<file path="src/rtl/alu_result_streamer.sv">
// alu_result_streamer
// Consumer-side reader for the matrix ALU result bus. On a rising edge of the
// ALU's done level, it snapshots the result (an n x n matrix or a determinant
// scalar) and the overflow flag. It then streams the valid elements one per
// valid/ready handshake. Matrix elements go out in row-major order; a
// determinant goes out as a single beat.
//
// Ports:
//   clock, reset_n       rising-edge clock, asynchronous active-low reset
//   done                 ALU completion level (only rising edges act)
//   opcode               3'b000 no-op, 3'b111 determinant, others matrix
//   matrix_size          n, legal 2..MAX_N
//   C_flat               matrix result, element (r,c) at (r*MAX_N+c)*ELEM_W
//   number               scalar (determinant) result
//   overflow_flag        ALU overflow
//   out_data/out_index   current element and flat slot index r*MAX_N+c
//   out_valid/out_ready  stream handshake
//   out_last             current beat is the final one
//   out_overflow         captured overflow, held until next accepted capture
//   busy                 stream or finish in progress
//   stream_done          pulse after the final handshake
//   size_error           pulse when a capture is rejected for illegal size
//   overrun              pulse when a done rise is ignored while busy
module alu_result_streamer #(
  parameter int MAX_N  = 5,
  parameter int ELEM_W = 8
) (
  input  logic                          clock,
  input  logic                          reset_n,
  input  logic                          done,
  input  logic [2:0]                    opcode,
  input  logic [2:0]                    matrix_size,
  input  logic [MAX_N*MAX_N*ELEM_W-1:0] C_flat,
  input  logic [ELEM_W-1:0]             number,
  input  logic                          overflow_flag,
  output logic [ELEM_W-1:0]             out_data,
  output logic [4:0]                    out_index,
  output logic                          out_valid,
  input  logic                          out_ready,
  output logic                          out_last,
  output logic                          out_overflow,
  output logic                          busy,
  output logic                          stream_done,
  output logic                          size_error,
  output logic                          overrun
);

  localparam int NE = MAX_N * MAX_N;

  typedef enum logic [1:0] {
    S_IDLE,
    S_STREAM,
    S_FINISH
  } state_e;

  state_e            state_q, state_d;
  logic              done_s_q, done_s_d;
  logic              done_d_q, done_d_d;
  logic [ELEM_W-1:0] elem_q [NE];
  logic [ELEM_W-1:0] elem_d [NE];
  logic [ELEM_W-1:0] num_q, num_d;
  logic              det_q, det_d;
  logic              ovf_q, ovf_d;
  logic [2:0]        n_q, n_d;
  logic [2:0]        r_q, r_d;
  logic [2:0]        c_q, c_d;
  logic              size_err_q, size_err_d;
  logic              overrun_q, overrun_d;

  logic              done_rise;
  logic              size_ok;
  logic              last_beat;
  logic              handshake;
  logic [4:0]        idx;

  // done is registered once before edge detection, so a rise sampled at
  // edge k is acted on at edge k+1.
  assign done_rise = done_s_q & ~done_d_q;
  assign size_ok   = (matrix_size >= 3'd2) && (matrix_size <= 3'(MAX_N));
  assign idx       = 5'(r_q) * 5'(MAX_N) + 5'(c_q);
  assign last_beat = det_q | ((r_q == n_q - 3'd1) && (c_q == n_q - 3'd1));
  assign handshake = out_valid & out_ready;

  assign out_valid    = (state_q == S_STREAM);
  assign busy         = (state_q != S_IDLE);
  assign stream_done  = (state_q == S_FINISH);
  assign out_last     = out_valid & last_beat;
  assign out_index    = out_valid ? idx : '0;
  assign out_data     = !out_valid ? '0 : (det_q ? num_q : elem_q[idx]);
  assign out_overflow = ovf_q;
  assign size_error   = size_err_q;
  assign overrun      = overrun_q;

  always_comb begin
    state_d    = state_q;
    done_s_d   = done;
    done_d_d   = done_s_q;
    elem_d     = elem_q;
    num_d      = num_q;
    det_d      = det_q;
    ovf_d      = ovf_q;
    n_d        = n_q;
    r_d        = r_q;
    c_d        = c_q;
    size_err_d = 1'b0;
    overrun_d  = 1'b0;

    unique case (state_q)
      S_IDLE: begin
        if (done_rise) begin
          if (opcode == 3'b111) begin
            num_d   = number;
            ovf_d   = overflow_flag;
            det_d   = 1'b1;
            r_d     = '0;
            c_d     = '0;
            state_d = S_STREAM;
          end else if (opcode != 3'b000) begin
            if (size_ok) begin
              for (int unsigned i = 0; i < NE; i++) begin
                elem_d[i] = C_flat[i*ELEM_W +: ELEM_W];
              end
              ovf_d   = overflow_flag;
              det_d   = 1'b0;
              n_d     = matrix_size;
              r_d     = '0;
              c_d     = '0;
              state_d = S_STREAM;
            end else begin
              size_err_d = 1'b1;
            end
          end
        end
      end
      S_STREAM: begin
        if (done_rise) overrun_d = 1'b1;
        if (handshake) begin
          if (last_beat) begin
            r_d     = '0;
            c_d     = '0;
            state_d = S_FINISH;
          end else if (c_q == n_q - 3'd1) begin
            c_d = '0;
            r_d = r_q + 3'd1;
          end else begin
            c_d = c_q + 3'd1;
          end
        end
      end
      S_FINISH: begin
        if (done_rise) overrun_d = 1'b1;
        state_d = S_IDLE;
      end
      default: state_d = S_IDLE;
    endcase
  end

  always_ff @(posedge clock or negedge reset_n) begin
    if (!reset_n) begin
      state_q    <= S_IDLE;
      done_s_q   <= 1'b0;
      done_d_q   <= 1'b0;
      for (int unsigned i = 0; i < NE; i++) elem_q[i] <= '0;
      num_q      <= '0;
      det_q      <= 1'b0;
      ovf_q      <= 1'b0;
      n_q        <= '0;
      r_q        <= '0;
      c_q        <= '0;
      size_err_q <= 1'b0;
      overrun_q  <= 1'b0;
    end else begin
      state_q    <= state_d;
      done_s_q   <= done_s_d;
      done_d_q   <= done_d_d;
      elem_q     <= elem_d;
      num_q      <= num_d;
      det_q      <= det_d;
      ovf_q      <= ovf_d;
      n_q        <= n_d;
      r_q        <= r_d;
      c_q        <= c_d;
      size_err_q <= size_err_d;
      overrun_q  <= overrun_d;
    end
  end

endmodule

</file>
<file path="config.mk">
export PLATFORM = asap7
export DESIGN_NAME = alu_result_streamer
export DESIGN_NICKNAME = d
export VERILOG_FILES = /design/src/rtl/alu_result_streamer.sv
export SDC_FILE = /design/constraint.sdc
export NUM_CORES = 1
export LEC_CHECK = 0
export BUFFER_PORTS_ARGS = -buffer_cell BUFx2_ASAP7_75t_R
export CAP_MARGIN = 10
export CORE_MARGIN = 1
export CORE_UTILIZATION = 60
export CORNER = WC
export CTS_BUF_LIST = BUFx8_ASAP7_75t_R
export CTS_CLUSTER_SIZE = 10
export DETAILED_ROUTE_END_ITERATION = 10
export PLACE_DENSITY = 0.86
export SETUP_SLACK_MARGIN = 30.0
export SLEW_MARGIN = 20
export SYNTH_ARGS = -nofsm -noshare
export SYNTH_HDL_FRONTEND = slang
export SYNTH_SLANG_ARGS = --single-unit
</file>
<file path="constraint.sdc">
# times in ps, capacitances in fF
create_clock -name clock -period 1842 [get_ports clock]
set_clock_uncertainty 5 [all_clocks]
set_input_delay 184.2 -clock clock [delete_from_list [all_inputs] [get_ports clock]]
set_output_delay 184.2 -clock clock [all_outputs]
set_load 0.5 [all_outputs]
</file>
# Word level (Yosys, flattened, before mapping)
# Cells that the tools add are included.
[classes] addsub=4 n_mul=1 n_lt_le_gt_ge=3 eq_ne=11 n_mux=38 bitwise=7 reduce_logical=15
[op_table] op="8-bit binary-select mux with 5-bit select" n=1
[op_table] op="8-bit two-way mux" n=4
[op_table] op="3-bit two-way mux" n=10
[op_table] op="5-bit AND reduction" n=3
[op_table] op="1-bit two-way mux" n=13
[op_table] op="2-bit two-way mux" n=6
[op_table] op="3-bit one-hot mux with 2 select lines" n=2
[op_table] op="2-bit nonzero test" n=4
[op_table] op="3-bit by 1-bit adder with 3-bit output, second input constant" n=2
[op_table] op="3-bit equality test" n=2
[op_table] op="6-bit greater-or-equal comparator, second input constant" n=1
[op_table] op="3-bit inequality test, second input constant" n=2
[op_table] op="5-bit NOT with 6-bit output" n=1
[op_table] op="6-bit AND reduction" n=1
[op_table] op="5-bit by 3-bit adder with 5-bit output" n=1
[op_table] op="3-bit by 3-bit multiplier with 5-bit output, second input constant" n=1
[op_table] op="5-bit two-way mux" n=1
[op_table] op="2-bit by 1-bit inequality test with 1-bit output, second input constant" n=2
[op_table] op="2-bit one-hot mux with 2 select lines" n=1
[op_table] op="4-bit AND reduction" n=1
[op_table] op="1-bit bitwise AND" n=3
[op_table] op="3-bit equality test, second input constant" n=1
[op_table] op="3-bit by 2-bit greater-or-equal comparator with 1-bit output, second input constant" n=1
[op_table] op="3-bit <= comparator, second input constant" n=1
[op_table] op="other kinds (12)" n=14
[word_totals] ff_bits=225 input_bits=219 out_inout_bits=20 elab_cells=115

# Logic depth before layout (Yosys ltp)
# Gate-level depths: netlist of the first run.
[logic_depth] depth_word=8 depth_mapped=12

# Worst setup path before layout of the first run
# OpenSTA, ideal clock, no wires.
[synth_path] path_kind="flip-flop to output port" startpoint="register r_q[0]" endpoint="output out_data[1]" arrival_time_ps=619.6 t_required_ps=1652.8 path_slack_ps=1033.2 stages_incl_launch_ff=12 path_buffers=3 path_cell_list="DFFASRHQNx1 -> BUFx6f -> OR2x2 -> FAx1 -> INVx1 -> BUFx2 -> BUFx2 -> AND3x1 -> OR4x1 -> AOI211x1 -> OR3x1 -> AND4x2"
[synth_via] elab_chain_len=8
[synth_lines] element="from (decl)" line_no="65" source="logic [2:0] r_q, r_d;"
[synth_lines] element="from (signal assigned)" line_no="181" source="r_q <= r_d;"
[synth_lines] element="3-bit by 3-bit multiplier with 5-bit output" line_no="80" source="assign idx = 5'(r_q) * 5'(MAX_N) + 5'(c_q);"
[synth_lines] element="5-bit by 3-bit adder with 5-bit output" line_no="80"
[synth_lines] element="5-bit NOT with 6-bit output (not written as such)" line_no="89" source="assign out_data = !out_valid ? '0 : (det_q ? num_q : elem_q[idx]);"
[synth_lines] element="8-bit binary-select mux with 5-bit select" line_no="89"
[synth_lines] element="8-bit two-way mux (not written as such) (2 in series)" line_no="89"
[synth_lines] element="8-bit two-way mux (2 in series)" line_no="89"
[synth_lines] element="to (decl)" line_no="36" source="output logic [ELEM_W-1:0] out_data,"
# Every way passes these cells. The select of a mux whose other input is x is not followed.

# Worst setup path after layout of the first run
[layout_path] startpoint="register r_q[0]" endpoint="output out_data[4]"
# Same word-level chain as after synthesis.

==> qor.yml, run 1 <==
setup_slack_ps: 681.8
drc: 0
dieArea_um2: 363.0
crit_arrival_ps: 971
cts.clk_slew.worst_paths_ps: 22
num-fill-cells: 1447
wl_m4_um: 723
drv_cap: 0
fin_cells: 1790
cts.htree.levels: 1
hold_path.class: "in2reg"
worstMarginPinSlew_ps: 249.4
yosys_warnings: 1
coreArea_um2: 284.7
grt_max_degree: 88
routedLengthm2_um: 1290
crit_fanout: 17
cts_tree: "built"
grt_pass1_vias: 12160
peakVddDrop_mv: 1.554
dp_slack_ps: 830.9
synthArstFlopShare_pct: 100.0
highest_layer: "M5"
startpoint_type: "flop"
cts_hold_buffers: 0
clock-sinks: 225
top_level_ports: 239
grt_usage_pct: 13.85
critical_path_required_ps: 1653
die_w_um: 19.05
syn-cell-area_um2: 174.5
finalMaxSlewViolations: 0
root_buffer: "BUFx8"
period_minus_slack_ps: 1160
clock_latency_ps: 120
syn_area_per_cell_um2: 0.1409
min-delay-start: "done"
first_pass_iters: 4
multi_input_comb_area_um2: 76.11
final_nets: 1872
cts_resized: 0
post-route-util_pct: 72.51
gp_congestion: 0.6402
synthToLayoutAreaGrowth_pct: 18.34
initial_core_util_pct: 61.28
portBuffers: 238
rsz0062_at_grt: "no"
critical_path_class: "reg2out"
power.static_leakage_nw: 1863
regArea_um2: 85.29
drt_wl_total_um: 4253
dpl.cell_count: 1739
maxSlewHeadroom_pct: 22.06
outcome: "finished, final reports clean"
m3_length_um: 1990
hpwl_um: 3007
via_per_inst: 7.511
cpPeakStageDelay_ps: 150
final_antenna_net_count: 0
hold_viol: 0
n_antenna_cell: 0
worstSetupStartpoint: "r_q[0]"
end_kind: "output pin"
grt_pass1_wl_um: 6433
cts_setup_buffers: 0
vias: 13440
synthDistinctLibCells: 33
fp.dieH_um: 19.05
drive_above_1_share_pct: 25.75
fmaxAchievable_ghz: 0.8619
path_cells: "OR2x2, FAx1, INVx1, NOR2x1, FAx1, INVx1, AND4x1, AO221x1, AND4x2, BUFx2"
rows: 62
overflow: 0
cts_buffers: 28
yosysSeqAreaShare_pct: 48.88
powerDensity_mw_per_mm2: 3294
drt_iter0_markers: 572
cp_slowest_cell: "INVx1"
period_share_pct: 62.99
synthFlopType: "DFFASRHQNx1"
wl_per_cell_um: 2.376
reg2reg_from: "state_q[1]"
clockBufferDepth: 3
setup_viol: 0
synthCells: 1238
synth_seq_cells: 225
tns_ps: 0
metal layers:
layer,track usage [%],vias up
M7,0,-
M5,4.994,0
M6,0,0
M3,26.68,1381
M4,4.422,179
M1,-,4791
M2,32.64,7093
layout make-up:
type | instances | share of cell area, %
flip-flops and latches | 225 | 41.31
multi-input cells | 806 | 36.86
repair buffers | 258 | 9.886
well taps | 124 | 1.751
clock inverters | 11 | 0.2683
clock buffers | 34 | 2.881
inverters | 107 | 2.281
tie cells | 225 | 4.766
critical path: cells and delay by family, from the launching register on:
kind	cells	cell delay [ps]
DFF	1	147
buffers and inverters	3	218
adders and majority gates	2	165
and+or+nand+nor	4	257
AOI/OAI and AO/OA	1	59
report_power, final:
part / switching [mW] / internal (mW)
clock: 0.0393 / 0.0496
sequential: 0.0393 / 0.193
combinational: 0.172 / 0.185
final timing paths:
check	endpoint	slack, ps	depth (start not counted)
max	out_data[4]	682	10
min	done_d_d	61	1
max reg2reg	elem_q[99]	1015	8
min reg2reg	done_d_q	73	1
max in group asynchronous	elem_q[147]	1523	2
min in group asynchronous	elem_q[45]	74	1
per-stage QoR:
stage	hold slack (ps)	area, um^2	power, mW
global placement	70.83	198.2	0.5816
global route	55.33	206.5	0.7007
floorplan	67.66	184.3	0.5301
CTS	58.46	204.9	0.6738
detailed placement	72.60	198.4	0.5853
finish	60.65	206.5	0.6802
cells in the mapped netlist, types with 6 or more instances:
| cell type | number | area, um^2 |
|---|---|---|
| OR3x1 | 44 | 3.849 |
| OR4x1 | 10 | 1.021 |
| NOR2x1 | 123 | 10.76 |
| AND2x2 | 18 | 1.575 |
| BUFx6f | 12 | 1.750 |
| AOI21x1 | 17 | 1.983 |
| OA211x2 | 76 | 8.865 |
| XNOR2x2 | 6 | 0.9623 |
| BUFx3 | 12 | 1.050 |
| AND4x2 | 8 | 0.9331 |
| DFFASRHQNx1 | 225 | 85.29 |
| NAND2x1 | 93 | 8.136 |
| AO21x1 | 215 | 18.81 |
| OA21x2 | 13 | 1.327 |
| OR2x2 | 7 | 0.6124 |
| AND3x1 | 140 | 12.25 |
| INVx1 | 107 | 4.680 |
| BUFx2 | 73 | 5.322 |
| AO221x1 | 8 | 1.166 |
layout by cell type, fill, tap and decap left out, types with 8 or more instances in the layout:
master / count
AND2x2: 18
INVx1: 115
BUFx2: 240
TIEHIx1: 225
OA21x2: 13
BUFx8: 35
NAND2x1: 93
DFFASRHQNx1: 225
NOR2x1: 123
OR3x1: 44
AO21x1: 215
AND4x2: 8
OR4x1: 10
AO221x1: 8
AOI21x1: 17
AND3x1: 140
OA211x2: 76
state kept, by name, indices dropped and copies added (netlist names):
| name | count |
|---|---|
| elem_q | 200 |
| num_q | 8 |
| c_q | 3 |
| n_q | 3 |
| r_q | 3 |
| state_q | 2 |
| det_q | 1 |
| done_d_d | 1 |
| done_d_q | 1 |
| out_overflow | 1 |
| overrun | 1 |
| size_error | 1 |
cell families (layout without fill, tap and decap cells):
| family | Yosys count | after routing | synth area share, % |
|---|---|---|---|
| other cells | 1 | 225 | 0.02507 |
| buf+inv | 206 | 410 | 7.471 |
| simple gates | 453 | 453 | 23.10 |
| flops | 225 | 225 | 48.88 |
| fa+ha+maj | 2 | 2 | 0.2340 |
| xor+xnor | 13 | 13 | 1.212 |
| compound gates | 338 | 338 | 19.08 |
Power figures use the tool's default switching activity.
==> run 2: changes to the inputs <==
- ABC_AREA: default -> 1
- CORE_UTILIZATION: 60 -> 53
- PLACE_DENSITY: 0.86 -> 0.8
- clock period: 1842 -> 1052 ps (I/O delays scaled with it)
==> run 2 against run 1 <==
Synthesized cell count increased by 1.9%. Die area increased by 18%. Sequential power up 79%. Area after synthesis up 5.7%. Largest cell class unchanged. First-iteration DRC count decreased by 33%. Count of clock-buffer cells in the layout is 2 higher. Setup slack lost 610 ps. Sequential cell count did not move. Total power is 89% higher. Combinational power is 97% higher. Cell count is 2.5% higher.
==> qor.yml, run 2 <==
outcome: "finished, final reports clean"
final_cell_mix: "245 x BUFx2, 239 x AO21x1, 225 x DFFASRHQNx1, 225 x TIEHIx1, 182 x NOR2x1"
period_minus_slack_ps: 976.7
coreArea_um2: 341.1
synth_area_leaders: "DFFASRHQNx1 46%, AO21x1 11%, NOR2x1 8.6%, AOI21x1 7.2%, OAI21x1 7.0%"
cts_setup_buffers: 0
overflow: 0
peakVddDrop_mv: 3.349
clock_power_share_pct: 12.6
first_pass_iters: 4
critical_path_required_ps: 942
dp_slack_ps: 192.9
yosysSeqAreaShare_pct: 46.25
fmaxAchievable_ghz: 1.024
end_kind: "output pin"
reg2reg_from: "state_q[0]"
worstMarginPinSlew_ps: 248.7
root_buffer: "BUFx8"
finalMaxSlewViolations: 0
drive_above_1_share_pct: 22.25
largest_register: "elem_q"
syn_area_per_cell_um2: 0.1461
num-fill-cells: 1766
grt_pass1_wl_um: 6651
synth_top_cells_by_count: "239 x AO21x1, 225 x DFFASRHQNx1, 182 x NOR2x1"
hold_path_depth: 2
wl_per_cell_um: 2.382
drt_iter0_markers: 383
cts_buffers: 29
yosys_warnings: 1
setup_viol: 0
p_sw_share_pct: 42.31
dieArea_um2: 426.5
final_antenna_net_count: 0
m3_length_um: 2057
cts_tree: "built"
power_frac_seq_pct: 32.5
rows: 68
gp_congestion: 0.5901
routedLengthm2_um: 1444
wl_m4_um: 664
multi_input_comb_area_um2: 84.77
synthAdderAreaFrac_pct: 0.2214
portBuffers: 238
maxSlewHeadroom_pct: 22.28
final_nets: 1902
regArea_um2: 85.29
reg2regPathDepth: 8
drc: 0
mostFrequentLayoutCell: "BUFx2"
synth_comb_area_leader: "compound AO/OA/AOI/OAI gates"
hold_viol: 0
synth-simple-area-share_pct: 16.19
via_per_inst: 7.273
synthFlopType: "DFFASRHQNx1"
synth_compound_area_share_pct: 28.14
yosysMostFrequentCell: "AO21x1"
powerDensity_mw_per_mm2: 5989
setup_slack_ps: 75.26
power.internal_uw: 739.7
clockBufferDepth: 3
top_regs: "elem_q (200), num_q (8)"
min-delay-start: "done"
yosysTopAreaCellShare_pct: 46.25
synthDistinctLibCells: 30
critical_path_class: "reg2out"
drt_wl_total_um: 4371
period_share_pct: 92.85
initial_core_util_pct: 54.07
post-route-util_pct: 62.93
cts.clk_slew.worst_paths_ps: 22
r2r_slack_ps: 378
syn-cell-area_um2: 184.4
highest_layer: "M5"
synthCells: 1262
clock_latency_ps: 121
crit_fanout: 35
grt_max_degree: 89
n_antenna_cell: 0
synthToLayoutAreaGrowth_pct: 16.37
largest_register_ffs: 200
grt_pass1_vias: 12040
crit_arrival_ps: 867
power.static_leakage_nw: 1909
p_switching_uw: 543.8
yosysTopAreaCell: "DFFASRHQNx1"
synthArstFlopShare_pct: 100.0
top_level_ports: 239
r2r-end: "elem_q[181]"
grt_usage_pct: 12.18
clock-sinks: 225
drv_cap: 0
fp.dieH_um: 20.65
synth_xor_area_share_pct: 1.415
hold_path.class: "in2reg"
worstHoldEndpoint: "done_d_d"
synth_seq_cells: 225
vias: 13350
die_w_um: 20.65
cts.htree.levels: 1
p_comb_share_pct: 54.9
hpwl_um: 3231
tns_ps: 0
startpoint_type: "flop"
rsz0062_at_grt: "no"
[run 2: cell types whose count changed in the layout (fill, tap and decap cells not counted), moves of 9 or more]
| cell | previous run | this run |
|---|---|---|
| AND2x2 | 18 | 9 |
| INVx1 | 115 | 83 |
| OA21x2 | 13 | 45 |
| NOR2x1 | 123 | 182 |
| AO21x1 | 215 | 239 |
| OAI21x1 | 4 | 110 |
| OA211x2 | 76 | 1 |
| OR4x1 | 10 | 0 |
| NAND2x1 | 93 | 69 |
| AND3x1 | 140 | 60 |
| OR3x1 | 44 | 2 |
| AOI21x1 | 17 | 114 |
[run 2: power groups by stage]
stage                     Clock (mW)  Combinational (mW)  Sequential (mW)
final                          0.162               0.706            0.418
after global routing           0.170               0.740            0.423
after CTS                      0.163               0.696            0.417
after detailed placement           0               0.694            0.420
after global placement             0               0.688            0.419
after floorplan                    0               0.618            0.403
[run 2: routing by layer]
layer,track usage (%),vias up
M3,23.27,1109
M5,3.566,0
M2,29.28,7251
M4,4.048,174
M6,0,0
M7,0,-
M1,-,4812
[run 2: kinds of logic after synthesis]
family	Yosys count
AOI/OAI and AO/OA	510
xor gates and xnor gates	16
adders and majority gates	2
buffers and inverters	175
DFF	225
other	1
and+or+nand+nor	333
[run 2: layout make-up]
cell class	count	share of cell area, %
Multi-Input combinational cell	861	39.50
Tap cell	136	1.848
Sequential cell	225	39.74
Clock inverter	13	0.3057
Clock buffer	36	2.935
Inverter	77	1.617
Timing Repair Buffer	262	9.470
Tie cell	225	4.586
[run 2: critical path, stage by stage, from the launching register on]
cell and delay [ps]:
DFFASRHQNx1 136, INVx1 46, NAND2x1 25, FAx1 124
INVx3 131, BUFx6f 78, AOI21x1 20, OA21x2 36
OAI21x1 22, AOI21x1 22, OAI21x1 40, AOI21x1 20
BUFx2 38
[run 2: stage by stage]
stage / total power [mW] / cells / instance area [um^2] / hold slack [ps]
after CTS: 1.275 / 1831 / 213.8 / 5.364
final: 1.285 / 1835 / 214.6 / 8.767
after global routing: 1.333 / 1835 / 214.6 / 2.094
after global placement: 1.107 / 1780 / 206.7 / 71.00
after floorplan: 1.022 / 1486 / 194.2 / 68.84
after detailed placement: 1.114 / 1780 / 206.7 / 71.40
[run 2: what timing repair did]
action | 4_1_cts | 5_1_grt
resized for setup | 0 | 1
endpoints found under the hold margin | 24 | 0
hold buffers | 2 | 0
endpoints found under the setup margin | 0 | 1
[run 2: worst max path at each step]
stage / startpoint / end / slack [ps] / cells past startpoint
6_report: c_q[0] / out_data[1] / 75 / 12
5_1_grt: c_q[0] / out_data[1] / 32 / 12
4_1_cts: c_q[0] / out_data[4] / 63 / 13
2_1_floorplan: r_q[0] / out_data[6] / 341 / 13
3_5_place_dp: c_q[0] / out_data[4] / 193 / 13
3_3_place_gp: c_q[0] / out_data[4] / 206 / 13
==> run 3: changes to the inputs <==
- CORE_UTILIZATION: 53 -> 59
- PLACE_DENSITY: 0.8 -> 0.84
- REMOVE_ABC_BUFFERS: default -> 1
- clock period: 1052 -> 920 ps (I/O delays scaled with it)
==> run 3 against run 2 <==
Combinational power up 15%. Largest power group unchanged. Cell area increased by 5.8%. Critical path type unchanged. Clock power is 7% higher. Wire length grew 1.3%. Global-route usage grew 1.6 points. Largest cell class unchanged.
==> qor.yml, run 3 (synthesis gave the netlist of run 2 again) <==
crit_arrival_ps: 770
drt_wl_total_um: 4429
startpoint_type: "flop"
overflow: 0
maxSlewHeadroom_pct: 23.35
root_buffer: "BUFx8"
post-route-util_pct: 73.53
mostFrequentLayoutCell: "BUFx2"
worstMarginPinSlew_ps: 245.3
outcome: "finished, final reports clean"
period_minus_slack_ps: 867.1
top_level_ports: 239
m3_length_um: 2153
powerDensity_mw_per_mm2: 6419
grt_max_degree: 104
initial_core_util_pct: 59.69
cts_tree: "built"
final_antenna_net_count: 0
clock_latency_ps: 121
portBuffers: 238
wl_per_cell_um: 2.221
period_share_pct: 94.25
cts_buffers: 29
first_pass_iters: 4
crit_fanout: 40
critical_path_class: "reg2out"
drc: 0
via_per_inst: 7.083
final_cell_mix: "405 x BUFx2, 239 x AO21x1, 225 x DFFASRHQNx1, 225 x TIEHIx1, 182 x NOR2x1"
grt_pass1_wl_um: 6892
peakVddDrop_mv: 2.201
critical_path_required_ps: 823
power.static_leakage_nw: 2131
hold_viol: 0
largest_register: "elem_q"
rsz0062_at_grt: "no"
routedLengthm2_um: 1418
hold_path.class: "in2async"
fmaxAchievable_ghz: 1.153
top_regs: "elem_q (200), num_q (8)"
finalMaxSlewViolations: 0
largest_register_ffs: 200
grt_usage_pct: 13.75
grt_pass1_vias: 13380
drt_iter0_markers: 367
drive_above_1_share_pct: 29.13
die_w_um: 19.68
hpwl_um: 2928
wl_m4_um: 648
n_antenna_cell: 0
synthToLayoutAreaGrowth_pct: 23.18
clock-sinks: 225
cts.htree.levels: 1
clockBufferDepth: 3
fp.dieH_um: 19.68
tns_ps: 0
end_kind: "output pin"
cts.clk_slew.worst_paths_ps: 22
coreArea_um2: 309.0
gp_congestion: 0.5719
vias: 14120
drv_cap: 0
final_nets: 2070
rows: 65
dieArea_um2: 387.3
setup_viol: 0
run 3: changes by cell type in the layout (fill, tap and decap cells not counted), sizes merged:
cell  delta
BUF    +164
INV      +1
run 3: worst paths after layout:
path	startpoint	to	slack, ps	cells past startpoint
hold / removal	reset_n	elem_q[85]	2	2
max in group asynchronous	reset_n	elem_q[93]	653	3
min in group clock	out_ready	state_q[0]	12	4
setup reg to reg	state_q[0]	elem_q[148]	264	10
hold reg to reg	done_d_d	done_d_q	74	1
setup / recovery	r_q[0]	out_data[1]	53	10
run 3: per-layer routing:
metal / track usage [%] / part of all wire, % / vias up
M3: 27.56 / 49 / 1247
M6: 0 / 0 / 0
M2: 32.57 / 32 / 7541
M5: 3.496 / 4.7 / 0
M1: - / - / 5142
M7: 0 / 0 / -
M4: 3.903 / 15 / 193
run 3: layout make-up:
class                           instances  area (um^2)
Clock buffer                           32        5.599
Fill cell                            1462        81.78
Tap cell                              130        3.791
Inverter                               77        3.485
Tie cell                              225        9.842
Multi-Input combinational cell        861        84.77
Clock inverter                         14       0.6707
Timing Repair Buffer                  430        33.72
Sequential cell                       225        85.29
run 3: what timing repair did:
item / 4_1_cts / 5_1_grt
hold endpoints to repair: 214 / 6
hold buffers: 154 / 6
setup buffers: 3 / 0
gates resized for setup: 4 / 0
endpoints found under the setup margin: 8 / 0
run 3: critical path, stage by stage (launching register included):
cell and delay, ps:
DFFASRHQNx1 92, BUFx2 66, XOR2x2 145, BUFx6f 93, OA21x2 60, OAI21x1 20, AOI21x1 28, OAI21x1 25
OAI21x1 17, AOI21x1 18, BUFx2 43
run 3: power by group:
| part | internal, mW | switching, mW |
|---|---|---|
| combinational | 0.363 | 0.446 |
| sequential | 0.384 | 0.0900 |
| clock | 0.0940 | 0.0791 |
| total | 0.841 | 0.615 |
run 3: per-stage QoR:
stage | power [mW] | setup WS [ps] | hold WS, ps | instances | area [um^2]
2_1_floorplan | 1.288 | -1954 | 58.75 | 1388 | 183.3
3_3_place_gp | 1.254 | 119.4 | 71.51 | 1778 | 207.0
3_5_place_dp | 1.264 | 104.8 | 74.23 | 1780 | 207.6
4_1_cts | 1.448 | 66.70 | 0.01581 | 1984 | 225.5
5_1_grt | 1.511 | 33.93 | 7.731 | 1994 | 227.2
6_report | 1.458 | 52.88 | 1.830 | 1994 | 227.2
